### src/rtl/nkmd_dai_pkg.sv
// Shared constants and bus decode for the nkmd DAI sample paths (tx and rx).
// Address map, default widths and the decode helper used by the tx block.
package nkmd_dai_pkg;

   localparam int unsigned DAI_DATA_W = 24;
   localparam int unsigned DAI_PTR_W  = 6;

   localparam logic [15:0] DAI_TX_CTRL     = 16'hd000;
   localparam logic [15:0] DAI_TX_UNDERRUN = 16'hd001;
   localparam logic [15:0] DAI_TX_RING     = 16'hf000;

   typedef enum logic [1:0] {
      SEL_NONE,
      SEL_CTRL,
      SEL_UNDERRUN,
      SEL_RING
   } bus_sel_e;

   // The ring window occupies the whole 0xf000 page; the offset is taken mod depth by the caller.
   function automatic bus_sel_e decode_tx(input logic [15:0] addr);
      if (addr[15:12] == DAI_TX_RING[15:12]) return SEL_RING;
      if (addr == DAI_TX_CTRL)               return SEL_CTRL;
      if (addr == DAI_TX_UNDERRUN)           return SEL_UNDERRUN;
      return SEL_NONE;
   endfunction

endpackage

### src/rtl/nkmd_dai_ringbuf.sv
// Sample ring storage: one synchronous write port, two asynchronous read ports.
// Contents are not reset.
module nkmd_dai_ringbuf #(
   parameter int unsigned DATA_W = 24,
   parameter int unsigned PTR_W  = 6
) (
   input  logic              clk,
   input  logic              we,
   input  logic [PTR_W-1:0]  waddr,
   input  logic [DATA_W-1:0] wdata,
   input  logic [PTR_W-1:0]  raddr_a,
   output logic [DATA_W-1:0] rdata_a,
   input  logic [PTR_W-1:0]  raddr_b,
   output logic [DATA_W-1:0] rdata_b
);

   logic [DATA_W-1:0] mem [2**PTR_W];

   always_ff @(posedge clk) begin
      if (we) mem[waddr] <= wdata;
   end

   assign rdata_a = mem[raddr_a];
   assign rdata_b = mem[raddr_b];

endmodule

### src/rtl/nkmd_dai_tx.sv
// CPU-to-DAI transmit path: CPU fills a ring through a window relative to the write
// pointer and commits samples; the serializer pops one sample per ack, underruns emit silence.
module nkmd_dai_tx
   import nkmd_dai_pkg::*;
#(
   parameter int unsigned DATA_W = DAI_DATA_W,
   parameter int unsigned PTR_W  = DAI_PTR_W
) (
   input  logic              clk,
   input  logic              rst,
   output logic [DATA_W-1:0] tx_data_o,
   input  logic              tx_ack_i,
   input  logic [31:0]       data_i,
   output logic [31:0]       data_o,
   input  logic [31:0]       addr_i,
   input  logic              we_i
);

   localparam logic [PTR_W-1:0] QUEUED_MAX = '1;

   logic [PTR_W-1:0]  wptr_ff;
   logic [PTR_W-1:0]  rptr_ff;
   logic [PTR_W-1:0]  queued_ff;
   logic [7:0]        underrun_ff;

   bus_sel_e          sel;
   logic [PTR_W-1:0]  win_addr;
   logic [DATA_W-1:0] win_data;
   logic [DATA_W-1:0] pop_data;
   logic              win_we;
   logic              commit;
   logic              commit_ok;
   logic              pop_ok;
   logic              pop_empty;
   logic              ur_clr;
   logic [31:0]       rd_data;
   logic              unused_bits;

   assign unused_bits = ^{addr_i[31:16], data_i[31:DATA_W]};

   always_comb begin
      sel       = decode_tx(addr_i[15:0]);
      win_addr  = wptr_ff + addr_i[PTR_W-1:0];
      win_we    = we_i && (sel == SEL_RING);
      commit    = we_i && (sel == SEL_CTRL);
      ur_clr    = we_i && (sel == SEL_UNDERRUN);
      pop_ok    = tx_ack_i && (queued_ff != '0);
      pop_empty = tx_ack_i && (queued_ff == '0);
      // A pop in the same cycle frees a slot, so a commit at full is still accepted.
      commit_ok = commit && ((queued_ff != QUEUED_MAX) || pop_ok);
   end

   always_comb begin
      rd_data = '0;
      case (sel)
         SEL_CTRL:     rd_data[PTR_W-1:0]  = queued_ff;
         SEL_UNDERRUN: rd_data[7:0]        = underrun_ff;
         SEL_RING:     rd_data[DATA_W-1:0] = win_data;
         default:      rd_data             = '0;
      endcase
   end

   nkmd_dai_ringbuf #(
      .DATA_W (DATA_W),
      .PTR_W  (PTR_W)
   ) u_ring (
      .clk     (clk),
      .we      (win_we),
      .waddr   (win_addr),
      .wdata   (data_i[DATA_W-1:0]),
      .raddr_a (win_addr),
      .rdata_a (win_data),
      .raddr_b (rptr_ff),
      .rdata_b (pop_data)
   );

   always_ff @(posedge clk or posedge rst) begin
      if (rst) begin
         wptr_ff     <= '0;
         rptr_ff     <= '0;
         queued_ff   <= '0;
         underrun_ff <= '0;
         tx_data_o   <= '0;
         data_o      <= '0;
      end else begin
         data_o <= rd_data;

         if (commit_ok) wptr_ff <= wptr_ff + PTR_W'(1);

         if (pop_ok) begin
            rptr_ff   <= rptr_ff + PTR_W'(1);
            tx_data_o <= pop_data;
         end else if (pop_empty) begin
            tx_data_o <= '0;
         end

         if (commit_ok && !pop_ok)      queued_ff <= queued_ff + PTR_W'(1);
         else if (!commit_ok && pop_ok) queued_ff <= queued_ff - PTR_W'(1);

         if (ur_clr)                                   underrun_ff <= '0;
         else if (pop_empty && (underrun_ff != 8'hff)) underrun_ff <= underrun_ff + 8'd1;
      end
   end

endmodule

### config.mk
export PLATFORM = ihp-sg13g2
export DESIGN_NAME = nkmd_dai_tx
export DESIGN_NICKNAME = d
export VERILOG_FILES = /design/src/rtl/nkmd_dai_pkg.sv /design/src/rtl/nkmd_dai_ringbuf.sv /design/src/rtl/nkmd_dai_tx.sv
export SDC_FILE = /design/constraint.sdc
export NUM_CORES = 2
export LEC_CHECK = 0
export ABC_CLOCK_PERIOD_IN_PS = 2500
export BUFFER_PORTS_ARGS = -buffer_cell sg13g2_buf_1
export CORE_MARGIN = 25
export CORE_UTILIZATION = 35
export CTS_CLUSTER_SIZE = 4
export DETAILED_ROUTE_END_ITERATION = 7
export GPL_ROUTABILITY_DRIVEN = 0
export GPL_TIMING_DRIVEN = 0
export PLACE_DENSITY = 0.62
export SYNTH_ARGS = -nofsm -noshare
export SYNTH_HDL_FRONTEND = slang
export SYNTH_SLANG_ARGS = --single-unit
### constraint.sdc
create_clock -name clk -period 2.5 [get_ports clk]
set_input_delay 0.5 -clock clk [delete_from_list [all_inputs] [get_ports clk]]
set_output_delay 0.5 -clock clk [all_outputs]
set_load 0.1 [all_outputs]
==> results.toml <==
[status]
run_status = "finished, violations left"
violations = "fanout limit, setup timing"

[floorplanning]
rows = 174
num_io_pins = 124
fp.dieW_um = 713
die_area_um2 = 508000
initial_utilization = 0.353
num_tap_cells = 0
core_area_um2 = 435000
die_y_um = 713

[clocking]
insertion_delay_ns = 0.49
clk_pin_slew_ns = 0.02
cts_max_level = 6
numCtsBuffers = 484
cts.path.max_buffers = 4
cts_tree = "built"
root_buffer = "buf_16"
clock_sinks = 1610

[run]
max_cap_viol_count = 0

[global_routing]
grtUsageTotal = 0.148
grt_first_pass_wirelength_mm = 768
grt_max_degree = 17
grt_antenna_before_repair = 16
overflow = 0
grt_pass1_vias = 65400

[critical_path]
worst-path-stages = 16
critical_path_class = "reg -> reg"
crit_fanout = 8
arrival_ns = 3.10
cpPeakStageDelay_ns = 0.57
crit_family = "buffers and inverters"
setup.worst_path.end_class = "flip-flop"
crit_path_start_kind = "flip-flop"
cp.required_ns = 2.82
crit_buf_inv = 9
crit_chain = "buf_8 > xor2_1 > buf_4 > buf_8 > buf_16 > nor3_1 > buf_4 > buf_8 > buf_8 > buf_4 > buf_4 > a221oi_1 > nand4_1 > a22oi_1 > and2_2 > a21oi_2"
r2r_cells = 16
cp_slowest_cell = "nand4_1"

[drt]
ant_nets = 0
drtIter0Drc = 9294
post_drt_wl_per_cell_um = 67.0
via_per_inst = 7.74
routed_wl_mm = 606
vias = 70000
first_pass_iters = 5
drc = 0

[place]
post_dp_cell_area_um2 = 170000
io_buffer_count = 61
post-dp-hpwl_mm = 488
pre_cts_ws_ns = -2.00

[synth]
syn-mean-instance-area_um2 = 25.0
yosys.area.top_type = "dfrbpq_1"
yosysUniqueCellTypes = 40
synth_comb_area_leader = "multiplexers"
syn_area_um2 = 154000
yosysSeqAreaShare = 0.513
yosys.area_share.simple = 0.0506
synth_area_leaders = "dfrbpq_1 (51%), mux2_1 (18%), mux4_1 (12%)"
synth_xor_area_frac = 0.00331
ys_warn_count = 1
netlist.area_leader.share = 0.513
ys_top_cells_by_count = "dfrbpq_1 (1,610), mux2_1 (1,547), mux4_1 (504)"
synthMostInstantiatedCell = "dfrbpq_1"
synth_compound_area_frac = 0.0606
synth_ff_type = "dfrbpq_1"
netlist_instances = 6148
ys_ff_latch = 1610
synth_mux_area_frac = 0.308

[sta]
drv_fanout = 3
period_share = 1.11
final-setup-viol-count = 25
skew_ns = 0.0185
rsz0062_at_grt = "yes"
worstMarginPinSlew_ns = 0.763
max_slew_margin = 0.696
setup_ws_ns = -0.278
hold_viol_final = 0
period_needed_ns = 2.78
maxSlewViolCount = 0
fmax_ghz = 0.360

[final_layout]
drive_above_1_share = 0.162
nets = 9053
final_util = 0.460
synthToLayoutAreaGrowth_pct = 30.2
final_area_um2 = 200000

[power]
power_uw = 98300
peakVddDrop_v = 0.0177
pwr_density_cell_nw_per_um2 = 491
leakage_uw = 16.5

[hold_path]
hold_depth = 2
hold_class = "reg -> reg"
## logic make-up after synthesis
group / count (synthesis)
other cells: 2
compound gates: 801
xor+xnor: 35
simple gates: 832
flops: 1610
mux: 2051
buf+inv: 817
## metal layers
metal / up-vias / routed length [um] / GRT usage
Metal3: 5636 / 272000 / 0.244
Metal5: - / 14600 / 0.0111
Metal4: 521 / 73100 / 0.0396
Metal2: 34200 / 246000 / 0.304
Metal1: 29600 / - / -
## flip-flops by register name, indices dropped and copies added, names as in the netlist
| signal | count |
|---|---|
| data_o | 24 |
| queued_ff | 6 |
| rptr_ff | 6 |
| tx_data_o | 24 |
| u_ring.mem | 1536 |
| underrun_ff | 8 |
| wptr_ff | 6 |
## layout by cell type, fill, tap and decap left out, drive strengths merged
cell and n:
and4 26, tielo 8, nor3 5, nor2b 33, mux2 1547, a221oi 195, nor4 11, a21oi 72
buf 2139, or3 2, o21ai 29, nand2 251, inv 17, nand3b 18, dfrbpq 1610, nand4 173
or2 3, and2 212, antennanp 10, xnor2 21, a22oi 476, and3 4, mux4 504, tiehi 1536
or4 5, nand3 38, a21o 29, xor2 14, nor2 30, nand2b 21
## power breakdown
group	internal, uW	switching, uW	total (uW)
clock network	30600	11600	42300
logic	10300	9500	19800
registers	35900	358	36200
total	76800	21500	98300
## worst paths after layout
path / slack, ns / to / start
max: -0.28 / data_o[8] / wptr_ff[2]
max reg2reg: -0.28 / data_o[8] / wptr_ff[2]
min in group asynchronous: 0.66 / data_o[22] / rst
min reg2reg: 0.31 / data_o[7] / underrun_ff[7]
max in group asynchronous: 0.29 / underrun_ff[4] / rst
min: 0.31 / data_o[7] / underrun_ff[7]
## cell type report
cell class / count / area [um2]
Sequential cell: 1610 / 78900
Antenna cell: 10 / 54.4
Clock buffer: 529 / 24000
Clock inverter: 1 / 7.26
Inverter: 16 / 88.9
Timing Repair Buffer: 820 / 9840
Buffer: 790 / 11000
Multi-Input combinational cell: 3719 / 65000
Tie cell: 1544 / 11200
Fill cell: 23600 / 235000
## metrics by stage
stage	setup TNS, ns	std cells	hold slack, ns
2_1_floorplan	0	7690	0.272
3_3_place_gp	-65.07	7751	0.285
3_5_place_dp	-724.67	8374	0.299
4_1_cts	-3.67	8964	0.176
5_1_grt	-4.52	9032	0.183
6_report	-3.51	9039	0.308
## worst min-delay path, delay by kind of cell (launching register included)
family,cells,cell delay [ns]
compound gates,1,0.05
flops,1,0.18
simple gates,1,0.04
## repair_timing
item	in CTS	in global routing
setup buffers	65	77
setup endpoints to repair	1274	664
cloned	0	0
gates resized for setup	592	299
pin swaps	148	151
hold buffers	0	0
Note: power is estimated with default switching activity, not from simulation.
